[src/rtl/pad_pwr_pkg.sv]
// Shared power-mode encodings used by the sequencer and the pad controller.
// Power states and request modes share one 2-bit encoding space.
package pad_pwr_pkg;

  typedef enum logic [1:0] {
    PS_ACTIVE     = 2'b00,
    PS_SLEEP      = 2'b01,
    PS_DEEP_SLEEP = 2'b10,
    PS_DEEP_WAKE  = 2'b11
  } power_state_e;

  typedef enum logic [1:0] {
    MODE_ACTIVE  = 2'b00,
    MODE_SLEEP   = 2'b01,
    MODE_DEEP    = 2'b10,
    MODE_ILLEGAL = 2'b11
  } req_mode_e;

endpackage

[src/rtl/pad_pwr_timer.sv]
// Loadable saturating up-counter; clear has priority over load.
module pad_pwr_timer #(
  parameter int W = 7
) (
  input  logic         clk,
  input  logic         rst_n,
  input  logic         clear,
  input  logic         load,
  input  logic [W-1:0] load_val,
  output logic [W-1:0] count
);

  logic [W-1:0] count_q;
  logic [W-1:0] count_d;

  always_comb begin
    count_d = count_q;
    if (clear) begin
      count_d = '0;
    end else if (load) begin
      count_d = load_val;
    end else if (count_q != {W{1'b1}}) begin
      count_d = count_q + 1'b1;
    end
  end

  always_ff @(posedge clk or negedge rst_n) begin
    if (!rst_n) begin
      count_q <= '0;
    end else begin
      count_q <= count_d;
    end
  end

  assign count = count_q;

endmodule

[src/rtl/pad_power_sequencer.sv]
// Power-mode sequencer: isolation before rail-off, ramp before release.
module pad_power_sequencer
  import pad_pwr_pkg::*;
#(
  parameter int ISO_CYCLES      = 4,
  parameter int RAMP_MIN_CYCLES = 8,
  parameter int RAMP_TIMEOUT    = 64
) (
  input  logic       clk,
  input  logic       rst_n,
  input  logic       req_valid,
  input  logic [1:0] req_mode,
  output logic       req_ready,
  input  logic       vdd_good,
  output logic [1:0] power_state,
  output logic       vdd_on,
  output logic       enter_active,
  output logic       wake_fail
);

  localparam int CW = $clog2(RAMP_TIMEOUT + 1);
  localparam logic [CW-1:0] ISO_LAST  = CW'(ISO_CYCLES - 1);
  localparam logic [CW-1:0] RAMP_LAST = CW'(RAMP_MIN_CYCLES - 1);
  localparam logic [CW-1:0] TMO_LAST  = CW'(RAMP_TIMEOUT - 1);

  typedef enum logic [2:0] {
    S_ACTIVE,
    S_SLEEP,
    S_ISO,
    S_OFF,
    S_WAKE
  } state_e;

  state_e       state_q, state_d;
  power_state_e ps_q, ps_d;
  logic         vdd_q, vdd_d;
  logic         ea_q, ea_d;
  logic         wf_q, wf_d;
  logic         accept;
  logic [CW-1:0] count;

  pad_pwr_timer #(.W(CW)) u_timer (
    .clk      (clk),
    .rst_n    (rst_n),
    .clear    (state_d != state_q),
    .load     (1'b0),
    .load_val ('0),
    .count    (count)
  );

  assign req_ready = (state_q == S_ACTIVE)
                  || (state_q == S_SLEEP)
                  || (state_q == S_OFF);
  assign accept = req_valid && req_ready;

  always_ff @(posedge clk or negedge rst_n) begin
    if (!rst_n) begin
      state_q <= S_ACTIVE;
      ps_q    <= PS_ACTIVE;
      vdd_q   <= 1'b1;
      ea_q    <= 1'b0;
      wf_q    <= 1'b0;
    end else begin
      state_q <= state_d;
      ps_q    <= ps_d;
      vdd_q   <= vdd_d;
      ea_q    <= ea_d;
      wf_q    <= wf_d;
    end
  end

  always_comb begin
    state_d = state_q;
    unique case (state_q)
      S_ACTIVE: begin
        if (accept && req_mode == MODE_SLEEP) state_d = S_SLEEP;
        if (accept && req_mode == MODE_DEEP)  state_d = S_ISO;
      end
      S_SLEEP: begin
        if (accept && req_mode == MODE_ACTIVE) state_d = S_ACTIVE;
        if (accept && req_mode == MODE_DEEP)   state_d = S_ISO;
      end
      S_ISO: begin
        if (count >= ISO_LAST) state_d = S_OFF;
      end
      S_OFF: begin
        if (accept && req_mode == MODE_ACTIVE) state_d = S_WAKE;
      end
      S_WAKE: begin
        // Release wins over timeout when both land on the same cycle.
        if (count >= RAMP_LAST && vdd_good) begin
          state_d = S_ACTIVE;
        end else if (count >= TMO_LAST) begin
          state_d = S_OFF;
        end
      end
      default: state_d = S_ACTIVE;
    endcase
  end

  always_comb begin
    ps_d  = PS_ACTIVE;
    vdd_d = 1'b1;
    unique case (state_d)
      S_ACTIVE: ps_d = PS_ACTIVE;
      S_SLEEP:  ps_d = PS_SLEEP;
      S_ISO:    ps_d = PS_DEEP_SLEEP;
      S_OFF: begin
        ps_d  = PS_DEEP_SLEEP;
        vdd_d = 1'b0;
      end
      S_WAKE:   ps_d = PS_DEEP_WAKE;
      default:  ps_d = PS_ACTIVE;
    endcase
    ea_d = (state_d == S_ACTIVE) && (state_q != S_ACTIVE);
    wf_d = wf_q;
    if (accept) begin
      wf_d = 1'b0;
    end else if (state_q == S_WAKE && state_d == S_OFF) begin
      wf_d = 1'b1;
    end
  end

  assign power_state  = ps_q;
  assign vdd_on       = vdd_q;
  assign enter_active = ea_q;
  assign wake_fail    = wf_q;

endmodule

[config.mk]
export PLATFORM = ihp-sg13g2
export DESIGN_NAME = pad_power_sequencer
export DESIGN_NICKNAME = d
export VERILOG_FILES = /design/src/rtl/pad_pwr_pkg.sv /design/src/rtl/pad_pwr_timer.sv /design/src/rtl/pad_power_sequencer.sv
export SDC_FILE = /design/constraint.sdc
export NUM_CORES = 1
export LEC_CHECK = 0
export BUFFER_PORTS_ARGS = -buffer_cell sg13g2_buf_4
export CELL_PAD_IN_SITES_DETAIL_PLACEMENT = 2
export CELL_PAD_IN_SITES_GLOBAL_PLACEMENT = 2
export CORE_AREA = 20 20 86 89
export DETAILED_ROUTE_END_ITERATION = 12
export DIE_AREA = 0 0 106 109
export HOLD_SLACK_MARGIN = 0.12
export PLACE_DENSITY_LB_ADDON = 0.1
export SKIP_LAST_GASP = 1
export SYNTH_ARGS = -nofsm -noshare
export SYNTH_HDL_FRONTEND = slang
export SYNTH_HIERARCHICAL = 1
export SYNTH_SLANG_ARGS = --single-unit
[constraint.sdc]
create_clock -name clk -period 2.04 [get_ports clk]
set_clock_uncertainty 0.05 [all_clocks]
set_input_delay 0.408 -clock clk [delete_from_list [all_inputs] [get_ports clk]]
set_output_delay 0.408 -clock clk [all_outputs]
set_load 0.05 [all_outputs]
* After elaboration in Yosys (flattened, before gate mapping)
Index checks and enable logic that the tools add are counted. W data, S select, Z words.
Word-level totals: register bits 15, bits of input ports 6, output and inout port bits 6, word-level logic and storage cells 53
Operators by class: add/sub/neg operators 1, $lt $le $gt $ge 3, eq/ne operators 12, muxes and demuxes 15, reduce and logical (&&, ||, !) cells 16
Operators by type and width (count):
- $mux W3 | 8
- $pmux W3 S5 | 1
- $mux W7 | 2
- $eq A3 B2 Y1 const B | 4
- $add A7 B1 Y7 const B | 1
- $ge A7 B2 Y1 const B | 1
- $ge A7 B3 Y1 const B | 1
- $ge A7 B6 Y1 const B | 1
- $logic_and A1 B1 Y1 | 7
- $ne A7 B7 Y1 const B | 1
- $eq A3 B1 Y1 const B | 2
- $eq A3 B3 Y1 const B | 2
- $logic_not A3 Y1 | 2
- $pmux W2 S3 | 1
- $reduce_bool A2 Y1 | 2
- $mux W1 | 3
- $ne A3 B3 Y1 | 1
- $reduce_bool A3 Y1 | 1
- $eq A2 B1 Y1 const B | 1
- $eq A2 B2 Y1 const B | 1
- $logic_not A2 Y1 | 1
- $logic_or A1 B1 Y1 | 2
- $reduce_or A2 Y1 | 1

* Longest topological paths before layout
Gate-level depths: netlist of the first run.
depth after elaboration 12, mapped depth 6, depth with buffers taken out 6

* Hierarchy
Netlist of the first run, hierarchy kept.
By module, submodules not included:
- pad_power_sequencer | instances 1, cells an instance 62, area each 899.8 sq um
- pad_pwr_timer | instances 1, cells an instance 45, area each 742.1 sq um

* Worst setup path before layout of the first run
No wires, ideal clock.
kind input to register, start point input req_mode[1], end point register u_timer.count_q[4], in the netlist u_timer/count[4], library setup time 0.143 ns, arrival time 1.180 ns, required time 1.847 ns, path slack 0.668 ns, stages on the path 6, path buffers 0, cell sequence nand2b_1 > a221oi_1 > nor3_1 > a21o_1 > nand4_1 > nor4_1
Between the ends: cells in the longest elaborated chain, start to end 7, elaborated cells on any way between the ends 15, those cells by class eq/ne: 3; mux: 7; reduce/logical: 5
RTL lines:
- start, declared | line pad_power_sequencer.sv:12 | input logic [1:0] req_mode,
- $eq A2 B1 Y1 or $logic_not A2 Y1 (tied branches) | line pad_power_sequencer.sv:76, pad_power_sequencer.sv:80, pad_power_sequencer.sv:87
- $logic_and A1 B1 Y1 (on tied branches) | line pad_power_sequencer.sv:76, pad_power_sequencer.sv:80, pad_power_sequencer.sv:87
- $mux W3 (on tied branches) | line pad_power_sequencer.sv:76, pad_power_sequencer.sv:80
- $mux W3 (on tied branches) | line pad_power_sequencer.sv:77, pad_power_sequencer.sv:81
- $pmux W3 S5 * | line pad_power_sequencer.sv:74 | unique case (state_q)
- $ne A3 B3 Y1 * | line pad_power_sequencer.sv:45 | .clear (state_d != state_q),
- $mux W7 or $reduce_bool A2 Y1 (tied branches)
- end signal, assigned | line pad_pwr_timer.sv:31 | count_q <= count_d;
- end, declared | line pad_pwr_timer.sv:13 | logic [W-1:0] count_q;
Every way passes the cells marked *; elsewhere a longest branch is shown, timed or not. A chain may end at the register's enable or synchronous reset.

* Final worst setup path of the first run
start point register u_timer.count_q[0], in the netlist u_timer/count[0], end point register u_timer.count_q[4], in the netlist u_timer/count[4]
Between the ends: cells in the longest elaborated chain, start to end 6, elaborated cells on any way between the ends 14, those cells by class add/sub: 1; order compare: 3; eq/ne: 2; mux: 6; reduce/logical: 2
RTL lines:
- $ge A7 B6 Y1 or $ge A7 B3 Y1 (tied branches) | line pad_power_sequencer.sv:93, pad_power_sequencer.sv:91
- $mux W3 or $logic_and A1 B1 Y1 (tied branches) | line pad_power_sequencer.sv:93, pad_power_sequencer.sv:91
- $mux W3 | line pad_power_sequencer.sv:91 | if (count >= RAMP_LAST && vdd_good) begin
- $pmux W3 S5 | line pad_power_sequencer.sv:74
- $ne A3 B3 Y1 | line pad_power_sequencer.sv:45
- $mux W7 or $reduce_bool A2 Y1 (tied branches)
Several ways; a longest one is shown, not always the timed one. The select of a mux whose other input is x is not followed.

==> qor.txt, run 1 <==
Synth Instances -> 107
Cell type with the largest total area after synthesis -> dfrbpq_1
IO Pins -> 12
R2r setup slk -> 430 ps
Reg2reg path depth -> 6
Filler cells -> 290
Status -> completed
Slowest stage delay, CP -> 350 ps
Worst Hold Launch -> wake_fail
Leak -> 148.0 nW
CP delay by family, top -> simple AND/OR/NAND/NOR gates
Sequential-to-total area share from yosys stat -> 44.75%
First-pass GRT wire length -> 5256 um
Starting DRC count in detailed routing -> 46
Power Total -> 1.143 mW
CTS tree -> done
Worst path slowest cell -> nand4_1
CP Capture Type -> register
Post-layout util -> 45.00%
Vias -> 827
GRT Total Usage -> 4.171%
Core Region -> 4226 um2
Hold crit path type -> register to register
Cell Area, Placed -> 1851 um2
FMAX -> 621.4 MHz
Metal3 Use GR -> 5.437%
Data arrival, critical path -> 1580 ps
Worst-skew pair later-pin latency -> 180 ps
Initial antenna violation count -> 0
Yosys warning count -> 4
Critical Path RT -> 2020 ps
Pins over their fanout limit -> 0
Die area -> 11550 um2
Wirelength, routed -> 3289 um
Total congestion overflow -> 0
DRT antenna net count -> 0
Worst Max-Slew Pin Slew -> 416.3 ps
Tapcells inserted -> 0
GP Congestion -> 0.4531
# H-tree levels -> 2
Via density -> 6.218
Share of the synthesized area in the top cell type -> 44.75%
Fin area -> 1901 um2
Most used DFF post-synth -> dfrbpq_1
PwrDens -> 601.2 nW/um2
Initial Util -> 38.86%
Slew HR -> 83.40%
CP cell instances -> nand3_1 > nor2_1 > o21ai_1 > a21o_1 > nand4_1 > nor4_1
TritonCTS buffer count -> 5
Final WS setup -> 430.8 ps
Place WS -> 383.5 ps
WHS Path Cells -> 2
Slew Limit Fails -> 0
Unrepaired setup endpoints after global routing -> false
CP Launch Type -> register
Hold Buf Count CTS -> 0
Die extent in x -> 106 um
DP HPWL -> 2594 um
DRC viols -> 0
Hold Violations, Final -> 0
Largest net degree at the start of global routing -> 11
Crit Path Category -> register to register
#FFs+latches synth -> 15
Mapped Avg Cell Area -> 15.35 um2
Final net count -> 140
Cell row count -> 17
Critical R2R Launch -> u_timer/count[0]
Clock sinks -> 15
CP Launch Point -> u_timer/count[0]
Number of I/O port buffers -> 11
Post-Syn Area -> 1642 um2
WL per Instance -> 24.73 um
Antenna Cells -> 0
Post_cts resized -> 0
Layout cell share with drive strength beyond 1 -> 15.79%
Synth area leaders -> dfrbpq_1 45%, a221oi_1 5.3%, nor2b_1 4.4%
TNS Setup -> 0 ps
Unique masters post-synth -> 28
Layout area overhead -> 15.80%
R2R Path End -> u_timer/count[4]
Vias in the first global route -> 832
Die Y -> 109 um
CTS clk-pin slew, worst paths -> 50 ps
CTS Root Cell -> buf_2
Max Fanout on Critical Path -> 7
Count leader, synth -> dfrbpq_1
Routing usage on Metal4 -> 0%
Final setup violating endpoints -> 0
Most Crowded Layer GR -> Metal2
Tmin final -> 1609 ps
Longest Clk Path Bufs -> 2
Tcrit/Tclk final -> 78.88%
Postcts setup bufs -> 0
Max-Cap Viols -> 0
Critical path buffer and inverter count -> 0
Peak supply drop -> 4648 uV
Metal2 Use GR -> 11.97%
Leading cell types by count after synthesis -> 15 x dfrbpq_1, 12 x inv_1, 9 x nor2_1
Worst Hold End -> wake_fail
DRT Pass-1 Iters -> 4
registers in the layout (all words and copies together) (netlist names):
register,cells
enter_active,1
power_state,2
state_q,3
u_timer/count,7
vdd_on,1
wake_fail,1
worst register-to-register path, delay by kind of cell, from the launching register on:
kind / cells / stage delay (ps)
DFF: 1 / 240
AOI/OAI and AO/OA: 2 / 440
and+or+nand+nor: 4 / 740
routing by layer:
| metal | part of all wire [%] | wire length, um |
|---|---|---|
| Metal2 | 60 | 1982 |
| Metal5 | 0 | 0 |
| Metal3 | 37 | 1231 |
| Metal4 | 2.3 | 75 |
area by class of cell:
type	instances	area, um2	area share, %
inverters	12	65.32	3.435
clock buffers	5	45.36	2.385
flip-flops and latches	15	734.8	38.65
repair buffers	12	166.9	8.779
clock inverters	1	5.443	0.2863
tie cells	11	79.83	4.198
multi-input cells	77	803.8	42.27
power by group:
group	switching (mW)	internal [mW]	total, mW
registers	0.0844	0.547	0.631
clock network	0.0615	0.0498	0.111
logic	0.229	0.171	0.400
total	0.375	0.768	1.14
how the worst max path moves through the flow:
stage                            end  slack, ps  depth (start not counted)
global route        u_timer/count[3]        290                          6
CTS                 u_timer/count[4]        410                          6
global placement    u_timer/count[4]        430                          7
detailed placement  u_timer/count[4]        380                          7
finish              u_timer/count[4]        430                          6
floorplan           u_timer/count[4]        670                          6
cells in the final DEF (no fill, tap or decap), drive strengths merged, types with 2 or more instances in the layout:
master	netlist	final
nand2	6	6
nor4	4	4
xor2	2	2
a21oi	3	3
nand3	5	5
dfrbpq	15	15
buf	2	17
or2	4	4
a21o	3	3
nor2b	8	8
inv	12	13
nor3	3	3
o21ai	6	6
nand2b	3	3
a22oi	3	3
nand4	3	3
a221oi	6	6
and2	2	2
tielo	1	11
and4	3	3
nand3b	2	2
nor2	9	9
stage by stage:
stage	instances	hold slack, ps
after floorplan	117	295.5
after global placement	127	248.4
after detailed placement	127	243.7
after CTS	133	258.3
after global routing	133	291.1
final	133	258.0
cell families (layout without fill, tap and decap cells):
logic type	after synthesis	count (layout)	share of synthesized area, %
buffers and inverters	14	30	5.857
and+or+nand+nor	54	54	32.49
DFF	15	15	44.75
AOI/OAI and AO/OA	21	21	14.69
other	1	11	0.4420
xor gates and xnor gates	2	2	1.768
No activity file was read; power rests on OpenSTA's default activity.
==> inputs of run 2 (changes only) <==
--- a/config.mk
+++ b/config.mk
@@ -8,9 +8,9 @@
 export BUFFER_PORTS_ARGS = -buffer_cell sg13g2_buf_4
 export CELL_PAD_IN_SITES_DETAIL_PLACEMENT = 2
 export CELL_PAD_IN_SITES_GLOBAL_PLACEMENT = 2
-export CORE_AREA = 20 20 86 89
+export CORE_AREA = 20 20 88 91
 export DETAILED_ROUTE_END_ITERATION = 12
-export DIE_AREA = 0 0 106 109
+export DIE_AREA = 0 0 108 111
 export HOLD_SLACK_MARGIN = 0.12
 export PLACE_DENSITY_LB_ADDON = 0.1
 export SKIP_LAST_GASP = 1
==> constraint.sdc (replaced) <==
create_clock -name clk -period 1.5 [get_ports clk]
set_clock_uncertainty 0.05 [all_clocks]
set_input_delay 0.3 -clock clk [delete_from_list [all_inputs] [get_ports clk]]
set_output_delay 0.3 -clock clk [all_outputs]
set_load 0.05 [all_outputs]
==> qor.txt, run 2 (synthesized netlist as in run 1, its figures left out) <==
Data arrival, critical path -> 1380 ps
Layout cell share with drive strength beyond 1 -> 15.11%
Tmin final -> 1374 ps
Unrepaired setup endpoints after global routing -> false
Status -> completed
Max-Cap Viols -> 0
WHS Path Cells -> 2
CTS Root Cell -> buf_2
IO Pins -> 12
DRT antenna net count -> 0
Most Crowded Layer GR -> Metal2
Metal2 Use GR -> 11.76%
Cell Area, Placed -> 1894 um2
Final setup violating endpoints -> 0
R2R Path End -> u_timer/count[4]
Via density -> 6.000
Commonest cells after routing, fill and taps aside -> 15 x dfrbpq_1, 13 x inv_1, 11 x buf_4, 11 x tielo, 9 x nor2_1
Cell row count -> 18
CP Launch Point -> u_timer/count[3]
TritonCTS buffer count -> 5
CTS tree -> done
Tcrit/Tclk final -> 91.59%
Worst Max-Slew Pin Slew -> 232.3 ps
CP Launch Type -> register
Routing usage on Metal4 -> 0%
PwrDens -> 813.3 nW/um2
Hold Buf Count CTS -> 0
Longest Clk Path Bufs -> 2
Slew Limit Fails -> 0
Worst Hold Launch -> req_valid
Clock sinks -> 15
Slowest stage delay, CP -> 230 ps
Wirelength, routed -> 3312 um
Vias in the first global route -> 901
DP HPWL -> 2635 um
Largest net degree at the start of global routing -> 11
DRT Pass-1 Iters -> 4
GP Congestion -> 0.5222
Max FFs per register -> 7
Leading cell type in the layout, fill and taps excluded -> dfrbpq_1
R2r setup slk -> 130 ps
Post-Place Cells -> 133
GRT Total Usage -> 4.229%
Die extent in x -> 108 um
Slew HR -> 90.74%
WL per Instance -> 23.83 um
# H-tree levels -> 2
Critical R2R Launch -> u_timer/count[3]
Worst-skew pair later-pin latency -> 190 ps
CP cell instances -> nor4_2 > nand3b_1 > o21ai_1 > a21o_1 > nand4_1 > buf_1 > nor4_1
TNS Setup -> 0 ps
FMAX -> 727.9 MHz
Non-filler cells, final -> 139
CTS clk-pin slew, worst paths -> 60 ps
Final net count -> 146
Starting DRC count in detailed routing -> 25
CP Capture Type -> register
Crit Path Category -> register to register
Power Total -> 1.582 mW
Core Region -> 4605 um2
Total congestion overflow -> 0
Fin area -> 1945 um2
Layout area overhead -> 18.45%
Worst Hold End -> wake_fail
Initial Util -> 35.66%
Hold Violations, Final -> 0
Leak -> 168.4 nW
Max Fanout on Critical Path -> 7
Worst path slowest cell -> nor4_2
Hold crit path type -> input port to register
Tapcells inserted -> 0
Number of I/O port buffers -> 11
Reg2reg path depth -> 7
Post_cts resized -> 0
Antenna Cells -> 0
Initial antenna violation count -> 0
Metal3 Use GR -> 6.032%
Peak supply drop -> 8160 uV
Die Y -> 111 um
Die area -> 11990 um2
Vias -> 834
Hold slack -> 225.3 ps
Pins over their fanout limit -> 0
First-pass GRT wire length -> 5558 um
Critical Path RT -> 1500 ps
Postcts setup bufs -> 0
DRC viols -> 0
run 2: cell count changes in the layout (fill, tap and decap cells not counted), sizes merged:
cell  change
buf       +6
run 2: metrics by stage:
| step | utilization [%] | worst slack [ps] |
|---|---|---|
| 6_report | 42.24 | 126.2 |
| 5_1_grt | 42.24 | 12.49 |
| 3_3_place_gp | 41.13 | 111.1 |
| 4_1_cts | 42.24 | 108.6 |
| 3_5_place_dp | 41.13 | 81.23 |
| 2_1_floorplan | - | 198.1 |
run 2: layer usage:
metal   vias to the layer above  routed length (um)
Metal1                      445                   -
Metal5                        -                   0
Metal3                       11                1276
Metal4                        0                  58
Metal2                      378                1977
run 2: worst max path at each step:
stage                             to  slack [ps]  cells past startpoint
floorplan           u_timer/count[4]         200                      6
global placement    u_timer/count[4]         110                      8
detailed placement  u_timer/count[4]          80                      8
CTS                 u_timer/count[4]         110                      7
global route        u_timer/count[4]          10                      7
finish              u_timer/count[4]         130                      7
run 2: area by class of cell:
type | instances | area (um2)
Fill cell | 324 | 2660
Multi-Input combinational cell | 77 | 803.8
Sequential cell | 15 | 734.8
Timing Repair Buffer | 18 | 210.5
Tie cell | 11 | 79.83
Inverter | 12 | 65.32
Clock buffer | 5 | 45.36
Clock inverter | 1 | 5.443
run 2: where the power goes:
part | switching [mW] | internal [mW]
clock | 0.0933 | 0.0679
sequential | 0.0955 | 0.743
combinational | 0.334 | 0.248
run 2: worst max-delay path, delay by kind of cell, from the launching register on:
kind / cells / cell delay, ps
compound gates: 2 / 190
buf+inv: 1 / 160
simple gates: 4 / 630
flops: 1 / 220
